This run uses the IHP SG13G2 PDK with a modified .lib file. The gates' delay, capacitance and power values were changed, so the results differ from those of the original IHP SG13G2. The other PDK files (.lef, .gds, wire RC) are unchanged.

## src/rtl/fabric_extmem_sched.sv

```systemverilog
// Round-robin scheduler sharing one external memory channel between load and store ports; 0-cycle request path,
// grant locked under mem_req_ready backpressure, responses routed by tag with no buffering.
module fabric_extmem_sched #(
  parameter int ADDR_WIDTH       = 32,
  parameter int DATA_WIDTH       = 32,
  parameter int LD_COUNT         = 2,
  parameter int ST_COUNT         = 1,
  parameter int MAX_OUTSTANDING  = 4,
  parameter int DEADLOCK_TIMEOUT = 256,
  localparam int N               = LD_COUNT + ST_COUNT,
  localparam int TAG_W           = (N > 1) ? $clog2(N) : 1
) (
  input  logic                                 clk,
  input  logic                                 rst,
  input  logic [LD_COUNT-1:0]                  ld_addr_valid,
  output logic [LD_COUNT-1:0]                  ld_addr_ready,
  input  logic [LD_COUNT-1:0][ADDR_WIDTH-1:0]  ld_addr,
  input  logic [ST_COUNT-1:0]                  st_addr_valid,
  output logic [ST_COUNT-1:0]                  st_addr_ready,
  input  logic [ST_COUNT-1:0][ADDR_WIDTH-1:0]  st_addr,
  input  logic [ST_COUNT-1:0]                  st_data_valid,
  output logic [ST_COUNT-1:0]                  st_data_ready,
  input  logic [ST_COUNT-1:0][DATA_WIDTH-1:0]  st_data,
  output logic [LD_COUNT-1:0]                  ld_data_valid,
  input  logic [LD_COUNT-1:0]                  ld_data_ready,
  output logic [LD_COUNT-1:0][DATA_WIDTH-1:0]  ld_data,
  output logic                                 ld_done_valid,
  input  logic                                 ld_done_ready,
  output logic                                 st_done_valid,
  input  logic                                 st_done_ready,
  output logic                                 mem_req_valid,
  input  logic                                 mem_req_ready,
  output logic                                 mem_req_is_store,
  output logic [ADDR_WIDTH-1:0]                mem_req_addr,
  output logic [DATA_WIDTH-1:0]                mem_req_wdata,
  output logic [TAG_W-1:0]                     mem_req_tag,
  input  logic                                 mem_resp_valid,
  output logic                                 mem_resp_ready,
  input  logic [DATA_WIDTH-1:0]                mem_resp_data,
  input  logic [TAG_W-1:0]                     mem_resp_tag,
  output logic                                 error_valid,
  output logic [15:0]                          error_code
);

  // Runtime error codes shared with the rest of the fabric (fabric_common.svh values).
  localparam logic [15:0] RT_MEMORY_TAG_OOB        = 16'h0A01;
  localparam logic [15:0] RT_MEMORY_STORE_DEADLOCK = 16'h0A02;

  localparam int OUT_W = $clog2(MAX_OUTSTANDING + 1);
  localparam int TMR_W = $clog2(DEADLOCK_TIMEOUT + 1);
  localparam logic [OUT_W-1:0] MAX_OUT_V = OUT_W'(MAX_OUTSTANDING);
  localparam logic [TMR_W-1:0] TMO_V     = TMR_W'(DEADLOCK_TIMEOUT);
  localparam logic [TAG_W-1:0] LD_CNT_V  = TAG_W'(LD_COUNT);

  if (LD_COUNT < 1) begin : g_bad_ld
    $fatal(1, "fabric_extmem_sched: LD_COUNT must be >= 1");
  end
  if (ST_COUNT < 1) begin : g_bad_st
    $fatal(1, "fabric_extmem_sched: ST_COUNT must be >= 1");
  end

  logic [TAG_W-1:0]      rr_ptr_q, rr_ptr_d;
  logic                  lock_q, lock_d;
  logic [TAG_W-1:0]      lock_idx_q, lock_idx_d;
  logic [ADDR_WIDTH-1:0] lock_addr_q, lock_addr_d;
  logic [DATA_WIDTH-1:0] lock_wdata_q, lock_wdata_d;
  logic                  lock_store_q, lock_store_d;
  logic [OUT_W-1:0]      outst_q [LD_COUNT];
  logic [OUT_W-1:0]      outst_d [LD_COUNT];
  logic [TMR_W-1:0]      tmr_q   [ST_COUNT];
  logic [TMR_W-1:0]      tmr_d   [ST_COUNT];
  logic [15:0]           ld_cred_q, ld_cred_d;
  logic [15:0]           st_cred_q, st_cred_d;
  logic                  ld_done_vld_q, ld_done_vld_d;
  logic                  st_done_vld_q, st_done_vld_d;
  logic                  err_q, err_d;
  logic [15:0]           err_code_q, err_code_d;

  logic [N-1:0]          elig;
  logic                  any_elig;
  logic [TAG_W-1:0]      arb_idx;
  int                    idx;
  logic [ADDR_WIDTH-1:0] sel_addr;
  logic [DATA_WIDTH-1:0] sel_wdata;
  logic                  sel_store;
  logic                  req_vld;
  logic                  req_fire;
  logic [TAG_W-1:0]      grant;
  logic                  grant_store;
  logic [LD_COUNT-1:0]   ld_fire;
  logic                  resp_in_range;
  logic                  oob_evt;
  logic                  dl_evt;

  function automatic logic [15:0] cred_next(input logic [15:0] c, input logic inc, input logic dec);
    logic [15:0] r;
    r = c;
    if (inc && !dec && c != 16'hFFFF) r = c + 16'd1;
    else if (dec && !inc && c != 16'd0) r = c - 16'd1;
    return r;
  endfunction

  always_comb begin
    elig = '0;
    for (int p = 0; p < LD_COUNT; p++) begin
      elig[p] = ld_addr_valid[p] && (outst_q[p] < MAX_OUT_V);
    end
    for (int s = 0; s < ST_COUNT; s++) begin
      elig[LD_COUNT+s] = st_addr_valid[s] && st_data_valid[s];
    end
  end

  // First eligible requester at or after rr_ptr, wrapping.
  always_comb begin
    any_elig = 1'b0;
    arb_idx  = '0;
    idx      = 0;
    for (int i = 0; i < N; i++) begin
      idx = int'(rr_ptr_q) + i;
      if (idx >= N) idx = idx - N;
      if (!any_elig && elig[idx]) begin
        any_elig = 1'b1;
        arb_idx  = TAG_W'(idx);
      end
    end
  end

  always_comb begin
    sel_addr  = '0;
    sel_wdata = '0;
    sel_store = 1'b0;
    for (int p = 0; p < LD_COUNT; p++) begin
      if (arb_idx == TAG_W'(p)) sel_addr = ld_addr[p];
    end
    for (int s = 0; s < ST_COUNT; s++) begin
      if (arb_idx == TAG_W'(LD_COUNT + s)) begin
        sel_addr  = st_addr[s];
        sel_wdata = st_data[s];
        sel_store = 1'b1;
      end
    end
  end

  // A held grant replays its captured payload so mem_req_* cannot move while stalled.
  assign req_vld          = !rst && (lock_q || any_elig);
  assign req_fire         = req_vld && mem_req_ready;
  assign grant            = lock_q ? lock_idx_q : arb_idx;
  assign grant_store      = lock_q ? lock_store_q : sel_store;
  assign mem_req_valid    = req_vld;
  assign mem_req_tag      = req_vld ? grant : '0;
  assign mem_req_is_store = req_vld && grant_store;
  assign mem_req_addr     = req_vld ? (lock_q ? lock_addr_q : sel_addr) : '0;
  assign mem_req_wdata    = req_vld ? (lock_q ? lock_wdata_q : sel_wdata) : '0;

  always_comb begin
    ld_addr_ready = '0;
    st_addr_ready = '0;
    st_data_ready = '0;
    for (int p = 0; p < LD_COUNT; p++) begin
      ld_addr_ready[p] = req_fire && (grant == TAG_W'(p));
    end
    for (int s = 0; s < ST_COUNT; s++) begin
      st_addr_ready[s] = req_fire && (grant == TAG_W'(LD_COUNT + s));
      st_data_ready[s] = req_fire && (grant == TAG_W'(LD_COUNT + s));
    end
  end

  assign resp_in_range = mem_resp_tag < LD_CNT_V;
  assign oob_evt       = !rst && mem_resp_valid && !resp_in_range;

  always_comb begin
    ld_data_valid  = '0;
    ld_data        = '0;
    mem_resp_ready = !rst;
    for (int p = 0; p < LD_COUNT; p++) begin
      if (mem_resp_tag == TAG_W'(p)) begin
        ld_data_valid[p] = !rst && mem_resp_valid;
        ld_data[p]       = rst ? '0 : mem_resp_data;
        mem_resp_ready   = !rst && ld_data_ready[p];
      end
    end
  end

  assign ld_fire = ld_data_valid & ld_data_ready;

  always_comb begin
    rr_ptr_d     = rr_ptr_q;
    lock_d       = lock_q;
    lock_idx_d   = lock_idx_q;
    lock_addr_d  = lock_addr_q;
    lock_wdata_d = lock_wdata_q;
    lock_store_d = lock_store_q;
    dl_evt       = 1'b0;
    err_d        = err_q;
    err_code_d   = err_code_q;

    if (req_fire) begin
      lock_d   = 1'b0;
      rr_ptr_d = (grant == TAG_W'(N - 1)) ? '0 : grant + TAG_W'(1);
    end else if (req_vld && !lock_q) begin
      lock_d       = 1'b1;
      lock_idx_d   = arb_idx;
      lock_addr_d  = sel_addr;
      lock_wdata_d = sel_wdata;
      lock_store_d = sel_store;
    end

    // Responses for loads forgotten by a reset can arrive with a zero count; never wrap below 0.
    for (int p = 0; p < LD_COUNT; p++) begin
      outst_d[p] = outst_q[p];
      if (ld_addr_ready[p] && !ld_fire[p]) outst_d[p] = outst_q[p] + OUT_W'(1);
      else if (ld_fire[p] && !ld_addr_ready[p] && outst_q[p] != '0) outst_d[p] = outst_q[p] - OUT_W'(1);
    end

    for (int s = 0; s < ST_COUNT; s++) begin
      tmr_d[s] = '0;
      if (st_addr_valid[s] ^ st_data_valid[s]) begin
        tmr_d[s] = (tmr_q[s] == TMO_V) ? tmr_q[s] : tmr_q[s] + TMR_W'(1);
        if (tmr_d[s] == TMO_V) dl_evt = 1'b1;
      end
    end

    ld_cred_d     = cred_next(ld_cred_q, |ld_fire, ld_done_vld_q && ld_done_ready);
    st_cred_d     = cred_next(st_cred_q, req_fire && grant_store, st_done_vld_q && st_done_ready);
    ld_done_vld_d = ld_cred_d != 16'd0;
    st_done_vld_d = st_cred_d != 16'd0;

    if (!err_q && (oob_evt || dl_evt)) begin
      err_d      = 1'b1;
      err_code_d = oob_evt ? RT_MEMORY_TAG_OOB : RT_MEMORY_STORE_DEADLOCK;
    end
  end

  always_ff @(posedge clk or posedge rst) begin
    if (rst) begin
      rr_ptr_q      <= '0;
      lock_q        <= 1'b0;
      lock_idx_q    <= '0;
      lock_addr_q   <= '0;
      lock_wdata_q  <= '0;
      lock_store_q  <= 1'b0;
      ld_cred_q     <= '0;
      st_cred_q     <= '0;
      ld_done_vld_q <= 1'b0;
      st_done_vld_q <= 1'b0;
      err_q         <= 1'b0;
      err_code_q    <= '0;
      for (int p = 0; p < LD_COUNT; p++) outst_q[p] <= '0;
      for (int s = 0; s < ST_COUNT; s++) tmr_q[s] <= '0;
    end else begin
      rr_ptr_q      <= rr_ptr_d;
      lock_q        <= lock_d;
      lock_idx_q    <= lock_idx_d;
      lock_addr_q   <= lock_addr_d;
      lock_wdata_q  <= lock_wdata_d;
      lock_store_q  <= lock_store_d;
      ld_cred_q     <= ld_cred_d;
      st_cred_q     <= st_cred_d;
      ld_done_vld_q <= ld_done_vld_d;
      st_done_vld_q <= st_done_vld_d;
      err_q         <= err_d;
      err_code_q    <= err_code_d;
      for (int p = 0; p < LD_COUNT; p++) outst_q[p] <= outst_d[p];
      for (int s = 0; s < ST_COUNT; s++) tmr_q[s] <= tmr_d[s];
    end
  end

  assign ld_done_valid = ld_done_vld_q;
  assign st_done_valid = st_done_vld_q;
  assign error_valid   = err_q;
  assign error_code    = err_code_q;

endmodule

```

## config.mk

```make
export PLATFORM = ihp-sg13g2
export DESIGN_NAME = fabric_extmem_sched
export DESIGN_NICKNAME = d
export VERILOG_FILES = /design/src/rtl/fabric_extmem_sched.sv
export SDC_FILE = /design/constraint.sdc
export NUM_CORES = 1
export LEC_CHECK = 0
export BUFFER_PORTS_ARGS = -buffer_cell sg13g2_buf_2
export CAP_MARGIN = 20
export CORE_MARGIN = 18
export CORE_UTILIZATION = 45
export CTS_CLUSTER_DIAMETER = 30
export DETAILED_ROUTE_END_ITERATION = 8
export GPL_TIMING_DRIVEN = 0
export HOLD_SLACK_MARGIN = 0.05
export LIB_FILES = /design/modified/sg13g2_stdcell_typ_1p20V_25C.lib
export PLACE_DENSITY = 0.73
export SLEW_MARGIN = 0
export SYNTH_ARGS = -nofsm -noshare
export SYNTH_HDL_FRONTEND = slang
export SYNTH_SLANG_ARGS = --single-unit
export TNS_END_PERCENT = 1
```

## constraint.sdc

```tcl
create_clock -name clk -period 3.45 [get_ports clk]
set_input_delay 0.69 -clock clk [delete_from_list [all_inputs] [get_ports clk]]
set_output_delay 0.69 -clock clk [all_outputs]
set_load 0.05 [all_outputs]
```

## ihp-sg13g2_excerpts/config.mk

```make
# Excerpt of ihp-sg13g2/config.mk
# A value set with ?= is a default, which the design's own settings replace.
export DONT_USE_CELLS += \
sg13g2_lgcp_1 \
sg13g2_sighold \
sg13g2_slgcp_1 \
sg13g2_dfrbp_2
export IO_PLACER_V ?= Metal2
export IO_PLACER_H ?= Metal3
export MIN_ROUTING_LAYER    ?= Metal2
export MAX_ROUTING_LAYER    ?= Metal5
```

## ihp-sg13g2_excerpts/tech.lef

```lef
# Excerpt of ihp-sg13g2/lef/sg13g2_tech.lef
LAYER Metal1
  TYPE ROUTING ;
  DIRECTION HORIZONTAL ;
  PITCH 0.42 ;
  WIDTH 0.16 ;
END Metal1
LAYER Metal2
  TYPE ROUTING ;
  DIRECTION VERTICAL ;
  PITCH 0.48 ;
  WIDTH 0.20 ;
END Metal2
LAYER Metal3
  TYPE ROUTING ;
  DIRECTION HORIZONTAL ;
  PITCH 0.42 ;
  WIDTH 0.20 ;
END Metal3
LAYER Metal4
  TYPE ROUTING ;
  DIRECTION VERTICAL ;
  PITCH 0.48 ;
  WIDTH 0.20 ;
END Metal4
LAYER Metal5
  TYPE ROUTING ;
  DIRECTION HORIZONTAL ;
  PITCH 0.42 ;
  WIDTH 0.20 ;
END Metal5
# Excerpt of ihp-sg13g2/lef/sg13g2_stdcell.lef
SITE CoreSite
  CLASS CORE ;
  SIZE 0.48 BY 3.78 ;
END CoreSite
```

## ihp-sg13g2_excerpts/setRC.tcl

```tcl
# Excerpt of ihp-sg13g2/setRC.tcl
# kohm/um and pF/um, for estimates until the routed wires are extracted.
set_layer_rc -layer Metal2 -resistance 2.53519E-03 -capacitance 1.69121E-04
set_layer_rc -layer Metal3 -resistance 1.54329E-03 -capacitance 1.82832E-04
set_layer_rc -layer Metal4 -resistance 6.31424E-04 -capacitance 1.66454E-04
set_layer_rc -layer Metal5 -resistance 6.84051E-04 -capacitance 8.57431E-05
set_wire_rc -signal -resistance 2.07259E-03 -capacitance 1.73072E-04
set_wire_rc -clock -resistance 2.48603E-03 -capacitance 1.44812E-04
```

## ihp-sg13g2_excerpts/modified/cells.lib

```liberty
/* modified .lib: these are not the original PDK's values */
/* An excerpt, not the whole library; the values are the modified ones that the flow read. It holds,
   for a selection of cell families, the type with the most instances after synthesis of the first
   run. Some cells of the worst setup path after layout of the first run are included. Delay tables
   are given for some arcs of that path, cut to the rows and columns near its slews and loads. Where
   several tables fit an arc's edges, the slowest sets its delay; tables that set no delay on this
   path are left out. Further tables are examples, with their first few index points only. Other
   cells, attributes and tables are omitted. */
/* /design/modified/sg13g2_stdcell_typ_1p20V_25C.lib (modified) */
library (sg13g2_stdcell_typ_1p20V_25C) {
  delay_model : table_lookup;
  capacitive_load_unit (1,pf);
  leakage_power_unit : "1pW";
  time_unit : "1ns";
  voltage_unit : "1V";
  nom_voltage : 1.2;
  power_lut_template (POWER_7x7ds1) {
    variable_1 : input_transition_time;
    variable_2 : total_output_net_capacitance;
  }
  lu_table_template (TIMING_DELAY_7x7ds1) {
    variable_1 : input_net_transition;
    variable_2 : total_output_net_capacitance;
  }
  power_lut_template (passive_POWER_7x1ds1) {
    variable_1 : input_transition_time;
  }
  cell (sg13g2_a21oi_1) {
    area : 9.072;
    pin (Y) {
      direction : "output";
      function : "!((A1*A2)+B1)";
      timing () {
        related_pin : "A1";
        timing_sense : negative_unate;
        timing_type : combinational;
        cell_rise (TIMING_DELAY_7x7ds1) {
          index_1 ("0.0186, 0.0966");
          index_2 ("0.0234, 0.039");
          values ( \
            "0.201934, 0.303672", \
            "0.238613, 0.340829" \
          );
        }
      }
    }
    pin (A1) {
      direction : "input";
      capacitance : 0.00343587;
      rise_capacitance : 0.00340395;
      fall_capacitance : 0.00346779;
    }
    pin (A2) {
      direction : "input";
      capacitance : 0.00347642;
      rise_capacitance : 0.00352923;
      fall_capacitance : 0.0034236;
    }
    pin (B1) {
      direction : "input";
      capacitance : 0.00328125;
      rise_capacitance : 0.00336163;
      fall_capacitance : 0.00320088;
    }
  }
  cell (sg13g2_a22oi_1) {
    area : 10.8486;
    cell_leakage_power : 102.76;
    pin (Y) {
      direction : "output";
      function : "!((A1*A2)+(B1*B2))";
      internal_power () {
        related_pin : "B2";
        rise_power (POWER_7x7ds1) {
          index_1 ("0.0186, 0.0966, 0.174");
          index_2 ("0.001, 0.0234, 0.039");
          values ( \
            "0.00225358, 0.00246638, 0.0024561", \
            "0.00202296, 0.00226946, 0.00232207", \
            "0.0020686, 0.00225255, 0.00224512" \
          );
        }
      }
    }
    pin (A1) {
      direction : "input";
      capacitance : 0.00353812;
      rise_capacitance : 0.00351185;
      fall_capacitance : 0.00356438;
    }
    pin (A2) {
      direction : "input";
      capacitance : 0.00352909;
      rise_capacitance : 0.00358765;
      fall_capacitance : 0.00347054;
    }
    pin (B1) {
      direction : "input";
      capacitance : 0.00346317;
      rise_capacitance : 0.00361956;
      fall_capacitance : 0.0033068;
    }
    pin (B2) {
      direction : "input";
      capacitance : 0.00343754;
      rise_capacitance : 0.00350982;
      fall_capacitance : 0.00336528;
    }
  }
  cell (sg13g2_and2_1) {
    area : 9.072;
    cell_leakage_power : 138.986;
    pin (X) {
      direction : "output";
      function : "(A*B)";
      timing () {
        related_pin : "A";
        timing_sense : positive_unate;
        timing_type : combinational;
        cell_rise (TIMING_DELAY_7x7ds1) {
          index_1 ("0.0186, 0.0966");
          index_2 ("0.001, 0.0234, 0.039");
          values ( \
            "0.0490601, 0.0999607, 0.132301", \
            "0.0728805, 0.124501, 0.156785" \
          );
        }
      }
    }
    pin (A) {
      direction : "input";
      capacitance : 0.00205947;
      rise_capacitance : 0.00206094;
      fall_capacitance : 0.002058;
    }
    pin (B) {
      direction : "input";
      capacitance : 0.00205426;
      rise_capacitance : 0.0020975;
      fall_capacitance : 0.00201102;
    }
  }
  cell (sg13g2_buf_1) {
    area : 7.2576;
    cell_leakage_power : 111.42;
    pin (X) {
      direction : "output";
      function : "A";
    }
    pin (A) {
      direction : "input";
      capacitance : 0.00190125;
      rise_capacitance : 0.00192589;
      fall_capacitance : 0.0018766;
    }
  }
  cell (sg13g2_buf_2) {
    area : 9.072;
    pin (X) {
      direction : "output";
      function : "A";
      timing () {
        related_pin : "A";
        timing_sense : positive_unate;
        timing_type : combinational;
        cell_fall (TIMING_DELAY_7x7ds1) {
          index_1 ("0.0186, 0.0966");
          index_2 ("0.001, 0.0468");
          values ( \
            "0.0506696, 0.101731", \
            "0.0807828, 0.132924" \
          );
        }
      }
    }
    pin (A) {
      direction : "input";
      capacitance : 0.00220018;
      rise_capacitance : 0.00223692;
      fall_capacitance : 0.00216344;
    }
  }
  cell (sg13g2_dfrbpq_1) {
    area : 48.9888;
    cell_leakage_power : 668.776;
    pin (Q) {
      direction : "output";
      function : "IQ";
      timing () {
        related_pin : "CLK";
        timing_sense : non_unate;
        timing_type : rising_edge;
        cell_rise (TIMING_DELAY_7x7ds1) {
          index_1 ("0.0186, 0.0966, 0.174");
          index_2 ("0.001, 0.0234");
          values ( \
            "0.110982, 0.157305", \
            "0.137657, 0.184388", \
            "0.155882, 0.202527" \
          );
        }
      }
    }
    pin (CLK) {
      direction : "input";
      capacitance : 0.00243732;
      rise_capacitance : 0.00261303;
      fall_capacitance : 0.00223232;
      internal_power () {
        rise_power (passive_POWER_7x1ds1) {
          index_1 ("0.0186, 0.0966, 0.174");
          values ( \
            "0.00541293, 0.00522364, 0.00523658" \
          );
        }
      }
    }
    pin (D) {
      direction : "input";
      capacitance : 0.00124927;
      rise_capacitance : 0.00124039;
      fall_capacitance : 0.00125815;
    }
    pin (RESET_B) {
      direction : "input";
      capacitance : 0.00447626;
      rise_capacitance : 0.004485;
      fall_capacitance : 0.00446897;
    }
    ff (IQ,IQN) {
      clear : "RESET_B'";
      clocked_on : "CLK";
      next_state : "D";
    }
  }
  cell (sg13g2_inv_1) {
    area : 5.4432;
    cell_leakage_power : 71.8236;
    pin (Y) {
      direction : "output";
      function : "!(A)";
      timing () {
        related_pin : "A";
        timing_sense : negative_unate;
        timing_type : combinational;
        cell_rise (TIMING_DELAY_7x7ds1) {
          index_1 ("0.0966, 0.174");
          index_2 ("0.001, 0.0234, 0.039");
          values ( \
            "0.0294767, 0.0942605, 0.127533", \
            "0.0365999, 0.119162, 0.156315" \
          );
        }
      }
      internal_power () {
        related_pin : "A";
        rise_power (POWER_7x7ds1) {
          index_1 ("0.0186, 0.0966");
          index_2 ("0.001, 0.0234");
          values ( \
            "0.00138172, 0.0017768", \
            "0.00138131, 0.00155687" \
          );
        }
      }
    }
    pin (A) {
      direction : "input";
      capacitance : 0.00232263;
      rise_capacitance : 0.00236455;
      fall_capacitance : 0.00228073;
    }
  }
  cell (sg13g2_mux2_1) {
    area : 18.144;
    cell_leakage_power : 295.607;
    pin (X) {
      direction : "output";
      function : "(!S*A0)+(S*A1)";
      timing () {
        related_pin : "A0";
        timing_sense : positive_unate;
        timing_type : combinational;
        cell_rise (TIMING_DELAY_7x7ds1) {
          index_1 ("0.0186, 0.0966, 0.174");
          index_2 ("0.001, 0.0234");
          values ( \
            "0.0645429, 0.122237", \
            "0.0935559, 0.151521", \
            "0.113299, 0.171994" \
          );
        }
      }
    }
    pin (A0) {
      direction : "input";
      capacitance : 0.00247469;
      rise_capacitance : 0.00251248;
      fall_capacitance : 0.00243689;
    }
    pin (A1) {
      direction : "input";
      capacitance : 0.0025673;
      rise_capacitance : 0.00260494;
      fall_capacitance : 0.00252966;
    }
    pin (S) {
      direction : "input";
      capacitance : 0.00449478;
      rise_capacitance : 0.00453597;
      fall_capacitance : 0.00445359;
    }
  }
  cell (sg13g2_nand2_1) {
    area : 7.2576;
    cell_leakage_power : 115.369;
    pin (Y) {
      direction : "output";
      function : "!(A*B)";
    }
    pin (A) {
      direction : "input";
      capacitance : 0.00253962;
      rise_capacitance : 0.00257632;
      fall_capacitance : 0.00250291;
    }
    pin (B) {
      direction : "input";
      capacitance : 0.00262075;
      rise_capacitance : 0.00272451;
      fall_capacitance : 0.00251698;
    }
  }
  cell (sg13g2_nand2b_2) {
    area : 14.5152;
    pin (Y) {
      direction : "output";
      function : "!(!A_N*B)";
      timing () {
        related_pin : "B";
        timing_sense : negative_unate;
        timing_type : combinational;
        cell_rise (TIMING_DELAY_7x7ds1) {
          index_1 ("0.0186, 0.0966");
          index_2 ("0.001, 0.0468");
          values ( \
            "0.0168021, 0.071803", \
            "0.032093, 0.107263" \
          );
        }
      }
    }
    pin (A_N) {
      direction : "input";
      capacitance : 0.00193572;
      rise_capacitance : 0.00196424;
      fall_capacitance : 0.00190721;
    }
    pin (B) {
      direction : "input";
      capacitance : 0.00494178;
      rise_capacitance : 0.00502337;
      fall_capacitance : 0.00486019;
    }
  }
  cell (sg13g2_nor2_1) {
    area : 7.2576;
    cell_leakage_power : 77.9481;
    pin (Y) {
      direction : "output";
      function : "!(A+B)";
      timing () {
        related_pin : "A";
        timing_sense : negative_unate;
        timing_type : combinational;
        cell_rise (TIMING_DELAY_7x7ds1) {
          index_1 ("0.0186, 0.0966, 0.174");
          index_2 ("0.001, 0.0234");
          values ( \
            "0.0411089, 0.169459", \
            "0.0642984, 0.199959", \
            "0.0768986, 0.226572" \
          );
        }
      }
    }
    pin (A) {
      direction : "input";
      capacitance : 0.00331434;
      rise_capacitance : 0.00328328;
      fall_capacitance : 0.00334541;
    }
    pin (B) {
      direction : "input";
      capacitance : 0.00318178;
      rise_capacitance : 0.00326212;
      fall_capacitance : 0.00310142;
    }
  }
  cell (sg13g2_o21ai_1) {
    area : 9.072;
    cell_leakage_power : 100.046;
    pin (Y) {
      direction : "output";
      function : "!((A1+A2)*B1)";
      timing () {
        related_pin : "B1";
        timing_sense : negative_unate;
        timing_type : combinational;
        when : "(!A1 * A2)";
        cell_rise (TIMING_DELAY_7x7ds1) {
          index_1 ("0.0186, 0.0966");
          index_2 ("0.001, 0.0234, 0.039");
          values ( \
            "0.0207069, 0.0820518, 0.123359", \
            "0.0394937, 0.116332, 0.158538" \
          );
        }
      }
    }
    pin (A1) {
      direction : "input";
      capacitance : 0.00273096;
      rise_capacitance : 0.00280599;
      fall_capacitance : 0.00265593;
    }
    pin (A2) {
      direction : "input";
      capacitance : 0.00270589;
      rise_capacitance : 0.00285731;
      fall_capacitance : 0.00255446;
    }
    pin (B1) {
      direction : "input";
      capacitance : 0.0025998;
      rise_capacitance : 0.00267269;
      fall_capacitance : 0.00252691;
    }
  }
  cell (sg13g2_or2_1) {
    area : 9.072;
    cell_leakage_power : 110.299;
    pin (X) {
      direction : "output";
      function : "(A+B)";
      timing () {
        related_pin : "A";
        timing_sense : positive_unate;
        timing_type : combinational;
        cell_rise (TIMING_DELAY_7x7ds1) {
          index_1 ("0.0186, 0.0966, 0.174");
          index_2 ("0.001, 0.0234, 0.039");
          values ( \
            "0.064258, 0.139469, 0.188982", \
            "0.106625, 0.182432, 0.232006", \
            "0.133947, 0.210745, 0.260272" \
          );
        }
      }
    }
    pin (A) {
      direction : "input";
      capacitance : 0.0029625;
      rise_capacitance : 0.00295116;
      fall_capacitance : 0.00297383;
    }
    pin (B) {
      direction : "input";
      capacitance : 0.00275654;
      rise_capacitance : 0.00281875;
      fall_capacitance : 0.00269432;
    }
  }
  cell (sg13g2_tielo) {
    area : 7.2576;
    cell_leakage_power : 89.6644;
    pin (L_LO) {
      direction : "output";
      function : "0";
    }
  }
  cell (sg13g2_xnor2_1) {
    area : 14.5152;
    cell_leakage_power : 190.872;
    pin (Y) {
      direction : "output";
      function : "!(A^B)";
      timing () {
        related_pin : "A";
        timing_sense : non_unate;
        timing_type : combinational;
        cell_rise (TIMING_DELAY_7x7ds1) {
          index_1 ("0.0186, 0.0966, 0.174");
          index_2 ("0.001, 0.0234, 0.039");
          values ( \
            "0.0511323, 0.17523, 0.259766", \
            "0.0770215, 0.205468, 0.290346", \
            "0.0931044, 0.231585, 0.317196" \
          );
        }
      }
    }
    pin (A) {
      direction : "input";
      capacitance : 0.00573423;
      rise_capacitance : 0.00576808;
      fall_capacitance : 0.00570037;
    }
    pin (B) {
      direction : "input";
      capacitance : 0.00519008;
      rise_capacitance : 0.0052118;
      fall_capacitance : 0.00516835;
    }
  }
}
```

# results with the modified .lib
Cells and area after synthesis of the first run, for the excerpt's cell types
instances and area
  library cell                   number  area of all instances (um2)
  inv_1                          152     827.4
  dfrbpq_1                       121     5927.6
  nor2_1                         106     769.3
  a22oi_1                        101     1095.7
  buf_1                          94      682.2
  o21ai_1                        83      753.0
  nand2_1                        60      435.5
  mux2_1                         39      707.6
  and2_1                         29      263.1
  xnor2_1                        25      362.9
  a21oi_1                        25      226.8
  buf_2                          10      90.7
  or2_1                          9       81.6
  nand2b_2                       2       29.0
  tielo                          1       7.3
  types not in the excerpt (24)  190     2268.0
  total                          1047    14527.7

Cell delays on the worst setup path of the routed design of the first run
With extracted wires. A load is pins plus wire; the timer also models wire resistance, so a delay can differ from the table's value at that load.

launch
  path kind = input-to-output
  input arrival = 0.6900 ns

arcs
  library cell  timing arc  edge in and out  input wire delay (ns)  input slew (ns)  fanout  output load (pF)  arc delay (ns)
  buf_2         A to X      fall to fall     0.0002                 0.0004           2       0.0082            0.0516
  nand2b_2      B to Y      fall to rise     0.0000                 0.0207           4       0.0156            0.0348
  o21ai_1       A1 to Y     rise to fall     0.0002                 0.0394           1       0.0026            0.0479
  buf_2         A to X      fall to fall     0.0000                 0.0297           4       0.0226            0.0789
  a21oi_1       A1 to Y     fall to rise     0.0002                 0.0386           4       0.0236            0.2124
  buf_1         A to X      rise to rise     0.0005                 0.2433           3       0.0174            0.1383
  buf_1         A to X      rise to rise     0.0002                 0.0681           8       0.0474            0.1687
  buf_1         A to X      rise to rise     0.0001                 0.1640           3       0.0140            0.1161
  buf_1         A to X      rise to rise     0.0002                 0.0564           8       0.0451            0.1593
  a22oi_1       A2 to Y     rise to fall     0.0006                 0.1566           1       0.0063            0.1367
  o21ai_1       B1 to Y     fall to rise     0.0001                 0.0851           2       0.0132            0.0771
  a22oi_1       A2 to Y     rise to fall     0.0002                 0.1298           1       0.0033            0.1112
  inv_1         A to Y      fall to rise     0.0000                 0.0975           1       0.0032            0.0358
  buf_2         A to X      rise to rise     0.0000                 0.0271           1       0.0601            0.1225

end of the path
  arrival = 2.1858 ns
  data required time = 2.7600 ns
  slack = 0.5742 ns

# results with the modified .lib
==> reports/metrics.csv, run 1 <==
metric,value,unit
"flops & latches, synth",121,
CORE AREA,31800,µm²
Post-DRT Antenna Nets,0,
RSZ-0062 raised after global routing,false,
Die H,216,µm
status,"complete, but fails checks",
largest net degree at the start of global routing,17,
Worst EP arrival,2190,ps
synthesis warning total,1,
CTS root buffer,buf_8,
fin cells,1504,
Sink Count,121,
compound-cell area share of the yosys netlist,0.162,
WL Metal4,1630,µm
Worst Hold Launch,lock_wdata_q[13],
share of layout cells above drive strength 1,0.271,
highest metal used,Metal5,
Hold Path Depth,2,
share of the synthesized area in the top cell type,0.408,
TritonCTS clock tree,done,
gr usage total,0.110,
worst slew pin tran,311,ps
WL final,39300,µm
violated checks,fanout limit,
Metal3 routed WL,18300,µm
Clock Path Buffers,3,
synth top area cells,"dfrbpq_1, a22oi_1, inv_1, nor2_1, o21ai_1",
CTS Hold Bufs,0,
Post-Syn Area,14500,µm²
post-synthesis xor/xnor area fraction,0.0380,
worst hold path type,flop to flop,
Die X,216,µm
Hold EP,lock_wdata_q[13],
Post CTS Setup Buffer Count,0,
initial core utilization,0.457,
maxcap violations,0,
first-pass GRT wire length,59300,µm
Layout area overhead,34.6,%
reg2reg start,st_cred_q[1],
Clock Skews,7.38,ps
CTS resizes,0,
via count,8763,
Crit path top cell by count,buf_1,
Port Buf Inserts,318,
Slew headroom,0.876,
Tapcell Cnt,0,
Metal2 wire length,19400,µm
critical path capture point type,output port,
initial antenna violation count,0,
WS Path Type,input pin to output port,
I/O Pins,332,
cell count after synthesis,1047,
Main synth FF type,dfrbpq_1,
Final TNS setup,0,ps
Routed WL per cell,26.2,µm
Iter 0 DRT Violations,533,
mux cell area share after synthesis,0.0487,
worst skew pair latency,270,ps
main combinational cell family by area after synthesis,simple AND/OR/NAND/NOR gates,
DP Wirelength,32300,µm
Worst VDD drop,3.84,mV
die area,46500,µm²
"commonest non-fill, non-tap cell in the layout",buf_2,
"Slew Viols, Final",0,
Reg-to-Reg End,st_done_valid,
# setup viols final,0,
Final Hold Violating Endpoints,0,
Inst Count DP,1448,
DR vias/cell,5.83,
worst stage delay on the critical path,210,ps
Reg2Reg Depth,11,
CP max stage cell,a21oi_1,
r2r setup slk,1740,ps
Finished Cell Area,19600,µm²
antenna cells,0,
Pwr Density,227,nW/µm²
CP Max Fanout,8,
Max Fclk,0.348,GHz
max-fanout violation count,1,
"Reg clk slew, reported paths",20,ps
vias in the first global route,8803,
Post-DP Area,18000,µm²
CTS buffer count,49,
Required @ worst endpoint,2760,ps
fin worst setup slack,574,ps
Setup WS pre-CTS,582,ps
post-synth top area cell,dfrbpq_1,
Worst setup SP type,input pin,
Cell variety after synth,39,
synthesized area per cell,13.9,µm²
minimum clock period,2880,ps
sequential share of the synthesized area,0.408,
Core Rows,47,
H-tree depth,5,
fin nets,1673,
most frequent cells in the layout,"buf_2, buf_1, inv_1",
drt first pass iters,4,
crit path cell chain,buf_2 -> nand2b_2 -> o21ai_1 -> buf_2 -> a21oi_1 -> buf_1 -> buf_1 -> buf_1 -> buf_1 -> a22oi_1 -> o21ai_1 -> a22oi_1 -> inv_1 -> buf_2,
"Power, Total",4450,µW
Pleak,1.26,µW
Placer Congestion,0.631,
period utilization,0.834,
detailed-route DRC error count,0,
simple-gate share of the synthesized area,0.216,
filler cell count,1703,
grt total ovfl,0,
layout make-up:
class | count | area [µm²] | area share
Clock buffer | 49 | 1500 | 0.0769
Clock inverter | 7 | 38.1 | 0.00195
Inverter | 152 | 827 | 0.0423
Multi-Input combinational cell | 657 | 6760 | 0.345
Buffer | 116 | 1020 | 0.0519
Tie cell | 12 | 87.1 | 0.00445
Sequential cell | 121 | 5930 | 0.303
Timing Repair Buffer | 390 | 3410 | 0.174
power breakdown:
part / internal, µW / switching [µW] / total, µW
clock network: 1280 / 495 / 1770
logic: 483 / 882 / 1370
registers: 1190 / 118 / 1310
state kept, by name (all words and copies together), names as in the netlist, 2 cells and up:
name	cells
error_code	3
ld_cred_q	16
lock_addr_q	32
lock_idx_q	2
lock_wdata_q	32
outst_q	6
rr_ptr_q	2
st_cred_q	16
tmr_q	9
metrics by stage:
stage                     hold slack [ps]  utilization
after floorplan                       193            -
after global placement                200        0.550
after detailed placement              203        0.567
after CTS                             208        0.615
after global routing                  216        0.615
final                                 206        0.615
cell usage after synthesis (4+ instances only):
master	n
nor2_1	106
buf_2	10
and2_1	29
or4_1	6
or2_1	9
nor3_1	11
a221oi_1	8
mux2_1	39
nor4_1	15
a22oi_1	101
buf_4	7
nand2_1	60
inv_1	152
nand4_1	13
nor3_2	4
buf_8	4
and4_1	8
xnor2_1	25
nor2b_1	12
nor4_2	4
xor2_1	13
and3_1	4
a21oi_1	25
nand3_1	55
nand2b_1	5
dfrbpq_1	121
a21o_1	8
buf_1	94
o21ai_1	83
how the worst max path moves through the flow:
stage	cells after the start	slack [ps]	start	end
floorplan	5	720	rst	ld_data[22]
global route	14	380	ld_addr_valid[0]	mem_req_addr[0]
CTS	14	580	ld_addr_valid[0]	mem_req_addr[1]
global placement	6	440	rst	ld_data[57]
detailed placement	14	580	ld_addr_valid[0]	mem_req_addr[0]
finish	14	570	ld_addr_valid[0]	mem_req_addr[0]
cell families after synthesis:
group | after synthesis
simple gates | 351
buf+inv | 268
compound gates | 229
flops | 121
mux | 39
xor+xnor | 38
other cells | 1
critical path: cells and delay by family:
| kind | cells | cell delay [ps] |
|---|---|---|
| AOI/OAI and AO/OA | 5 | 590 |
| buffers and inverters | 8 | 880 |
| and+or+nand+nor | 1 | 30 |
routing by layer:
metal   global-route usage  vias up
Metal1                   -     4481
Metal3               0.183      275
Metal4             0.00304        4
Metal5                   0        -
Metal2               0.263     4003
Note: power is estimated with default switching activity, not from simulation.
==> run 2: changes to the inputs <==
PLACE_DENSITY = 0.76   (was 0.73)
clock period = 2.36 ns   (was 3.45 ns; I/O delays follow)
# results with the modified .lib
==> reports/metrics.csv, run 2 (synthesis gave the netlist of run 1 again) <==
metric,value,unit
minimum clock period,2240,ps
CTS buffer count,49,
Inst Count DP,1445,
Setup WS pre-CTS,-79.3,ps
Pwr Density,332,nW/µm²
"commonest non-fill, non-tap cell in the layout",buf_2,
Die X,216,µm
first-pass GRT wire length,58700,µm
Pleak,1.25,µW
Sink Count,121,
initial antenna violation count,0,
fin nets,1674,
Clock Skews,8.17,ps
filler cell count,1698,
Reg2Reg Depth,11,
initial core utilization,0.457,
crit path cell chain,buf_2 -> nand2_1 -> and4_1 -> buf_2 -> nor3_2 -> and2_1 -> buf_1 -> buf_1 -> buf_1 -> a22oi_1 -> inv_1 -> buf_2,
Clock Path Buffers,3,
Hold Path Depth,2,
sequential power share,0.296,
status,"complete, but fails checks",
Routed WL per cell,26.1,µm
fin worst setup slack,117,ps
Max Fclk,0.446,GHz
Layout area overhead,34.8,%
Post-DP Area,18000,µm²
Pint,4320,µW
r2r setup slk,640,ps
antenna cells,0,
Tapcell Cnt,0,
Worst setup SP type,input pin,
I/O Pins,332,
worst skew pair latency,280,ps
Finished Cell Area,19600,µm²
sequential standard cell area,5930,µm²
H-tree depth,5,
Largest regs,"lock_addr_q x32, lock_wdata_q x32",
violated checks,fanout limit,
Slew headroom,0.895,
Worst VDD drop,9.33,mV
grt total ovfl,0,
worst slew pin tran,263,ps
worst hold path type,flop to flop,
Placer Congestion,0.621,
DP Wirelength,32400,µm
Die H,216,µm
Worst EP arrival,1770,ps
max-fanout violation count,1,
CORE AREA,31800,µm²
period utilization,0.951,
RSZ-0062 raised after global routing,true,
Crit. Startpoint,st_data_valid,
Worst Hold Launch,lock_wdata_q[29],
gr usage total,0.109,
critical path capture point type,output port,
CP max stage cell,nor3_2,
fin cells,1505,
TritonCTS clock tree,done,
switching share of power,0.335,
CP Max Fanout,8,
WS Path Type,input pin to output port,
Core Rows,47,
Reg-to-Reg End,st_done_valid,
Comb pwr share,0.308,
Psw,2170,µW
most frequent cells in the layout,"buf_2, buf_1, inv_1",
Hold EP,lock_wdata_q[29],
Final Hold Violating Endpoints,0,
WL final,39200,µm
worst stage delay on the critical path,220,ps
Port Buf Inserts,318,
reg2reg start,st_cred_q[1],
drt first pass iters,5,
"Slew Viols, Final",0,
Iter 0 DRT Violations,533,
die area,46500,µm²
DR vias/cell,5.79,
detailed-route DRC error count,0,
share of layout cells above drive strength 1,0.275,
vias in the first global route,8698,
CTS root buffer,buf_8,
maxcap violations,0,
Hold WS,209,ps
part of the power in the clock network,0.396,
"Reg clk slew, reported paths",20,ps
Post-DRT Antenna Nets,0,
multi-input combinational cell area,6760,µm²
via count,8710,
Required @ worst endpoint,1890,ps
# setup viols final,0,
largest net degree at the start of global routing,17,
-- run 2: timing repair --
action                     in CTS  in global routing
gates cloned                    0                  0
pin swaps                       0                  4
resized for setup               1                  4
hold buffers                    0                  0
setup buffers                   0                  4
setup endpoints to repair       4                  8
-- run 2: metal layers --
layer | track usage | routed length (µm)
Metal5 | 0 | 47
Metal2 | 0.270 | 20100
Metal3 | 0.174 | 17600
Metal4 | 0.00332 | 1440
-- run 2: per-stage QoR --
stage               TNS [ps]  power [µW]   util
finish                     0        6490  0.616
global route           -9.13        6860  0.616
global placement       -3060        3800  0.550
detailed placement      -220        3900  0.566
CTS                        0        6510  0.615
floorplan                  0        3280      -
-- run 2: worst max-delay path: cells and delay by family --
kind                   cells  cell delay [ps]
AND/OR/NAND/NOR            4              490
AO/OA/AOI/OAI              1              130
buffers and inverters      7              680
-- run 2: worst max path at each step --
stage | endpoint | slack (ps) | depth (start not counted)
3_5_place_dp | mem_req_addr[0] | -80 | 14
6_report | mem_req_wdata[1] | 120 | 12
4_1_cts | mem_req_addr[0] | 10 | 14
2_1_floorplan | ld_data[22] | 70 | 5
5_1_grt | mem_req_addr[22] | -9 | 13
3_3_place_gp | ld_data[22] | -230 | 6
-- run 2: power groups by stage --
stage,Sequential (µW),Combinational (µW),Clock [µW]
2_1_floorplan,1890,1390,0
3_5_place_dp,1930,1980,0
6_report,1920,2000,2570
3_3_place_gp,1910,1890,0
4_1_cts,1920,1990,2600
5_1_grt,1960,2190,2710
-- run 2: final cells by class --
class / instances / share of cell area
Multi-Input combinational cell: 657 / 0.345
Sequential cell: 121 / 0.303
Timing Repair Buffer: 391 / 0.175
Clock buffer: 49 / 0.0768
Buffer: 116 / 0.0519
Inverter: 152 / 0.0422
Tie cell: 12 / 0.00445
Clock inverter: 7 / 0.00195
==> run 3: changes to the inputs <==
RECOVER_POWER = 25   (was default)
# results with the modified .lib
==> reports/metrics.csv, run 3 (synthesis gave the netlist of run 1 again) <==
metric,value,unit
# setup viols final,0,
worst hold path type,flop to flop,
Largest regs,"lock_addr_q x32, lock_wdata_q x32",
via count,8694,
filler cell count,1698,
I/O Pins,332,
maxcap violations,0,
violated checks,fanout limit,
first-pass GRT wire length,58700,µm
Worst EP arrival,1770,ps
Port Buf Inserts,318,
critical path capture point type,output port,
Final Hold Violating Endpoints,0,
Max Fclk,0.446,GHz
"Slew Viols, Final",0,
minimum clock period,2240,ps
"Power, Total",6490,µW
period utilization,0.951,
"commonest non-fill, non-tap cell in the layout",buf_2,
initial core utilization,0.457,
fin nets,1674,
Post-DP Area,18000,µm²
status,"complete, but fails checks",
Post-DRT Antenna Nets,0,
share of layout cells above drive strength 1,0.270,
CTS buffer count,49,
drt first pass iters,5,
most frequent cells in the layout,"buf_2, buf_1, inv_1",
Clock Skews,8.18,ps
Clock Path Buffers,3,
highest metal used,Metal5,
"Reg clk slew, reported paths",20,ps
Finished Cell Area,19600,µm²
worst slew pin tran,263,ps
Tapcell Cnt,0,
TritonCTS clock tree,done,
Routed WL per cell,26.1,µm
Worst setup SP type,input pin,
Placer Congestion,0.621,
Metal3 routed WL,17600,µm
Iter 0 DRT Violations,529,
WL final,39200,µm
die area,46500,µm²
gr usage total,0.109,
Pleak,1.26,µW
antenna cells,0,
grt total ovfl,0,
Required @ worst endpoint,1890,ps
CTS root buffer,buf_8,
WL Metal4,1470,µm
Pwr Density,332,nW/µm²
Metal2 wire length,20100,µm
CP Max Fanout,8,
Die H,216,µm
Sink Count,121,
initial antenna violation count,0,
Worst VDD drop,9.33,mV
Final TNS setup,0,ps
Die X,216,µm
DR vias/cell,5.78,
Layout area overhead,34.7,%
WS Path Type,input pin to output port,
detailed-route DRC error count,0,
worst skew pair latency,280,ps
Core Rows,47,
vias in the first global route,8698,
max-fanout violation count,1,
RSZ-0062 raised after global routing,true,
largest net degree at the start of global routing,17,
DP Wirelength,32400,µm
H-tree depth,5,
Slew headroom,0.895,
CORE AREA,31800,µm²
## run 3: worst paths after layout
kind                                       start          endpoint  slack, ps  cells after the start
worst min register to register  lock_wdata_q[29]  lock_wdata_q[29]        210                      2
max in group asynchronous                    rst  lock_wdata_q[13]        980                      7
worst min-delay path            lock_wdata_q[29]  lock_wdata_q[29]        210                      2
worst max-delay path               st_data_valid  mem_req_wdata[1]        120                     12
min in group asynchronous                    rst     ld_done_valid        690                      4
worst max register to register      st_cred_q[1]     st_done_valid        640                     11
## run 3: metal layers
metal / GRT usage / vias to the layer above
Metal1: - / 4481
Metal2: 0.270 / 3981
Metal3: 0.174 / 230
Metal4: 0.00332 / 2
Metal5: 0 / -
## run 3: power breakdown
group	total, µW	switching (µW)	internal (µW)
clock	2570	707	1860
sequential	1920	174	1740
combinational	2000	1290	708
total	6490	2170	4320
## run 3: worst max-delay path, stage by stage
cell and delay [ps]:
buf_2 60, nand2_1 80, and4_1 80, buf_2 80, nor3_2 220, and2_1 110
buf_1 110, buf_1 110, buf_1 160, a22oi_1 130, inv_1 40, buf_2 120
## run 3: layout make-up
cell class / instances / area (µm²) / area share
buffer: 116 / 1010 / 0.0518
tie: 12 / 87.1 / 0.00445
clock inverter: 7 / 38.1 / 0.00195
multi-input combinational: 657 / 6760 / 0.345
clock buffer: 49 / 1500 / 0.0769
inverter: 152 / 827 / 0.0423
timing repair buffer: 391 / 3410 / 0.175
sequential: 121 / 5930 / 0.303
## run 3: through the flow
stage	worst slack [ps]	hold slack, ps	util	std cells
after floorplan	68.9	193	-	1058
after global placement	-228	201	0.550	1376
after detailed placement	-79.3	203	0.566	1445
after CTS	12.1	209	0.615	1501
after global routing	-9.13	216	0.615	1505
final	117	209	0.615	1505
## run 3: repair_timing
item / in CTS / in global routing
cloned: 0 / 0
pin swaps: 0 / 4
resized for setup: 1 / 4
setup buffers: 0 / 4
hold buffers: 0 / 0
endpoints found under the setup margin: 4 / 8
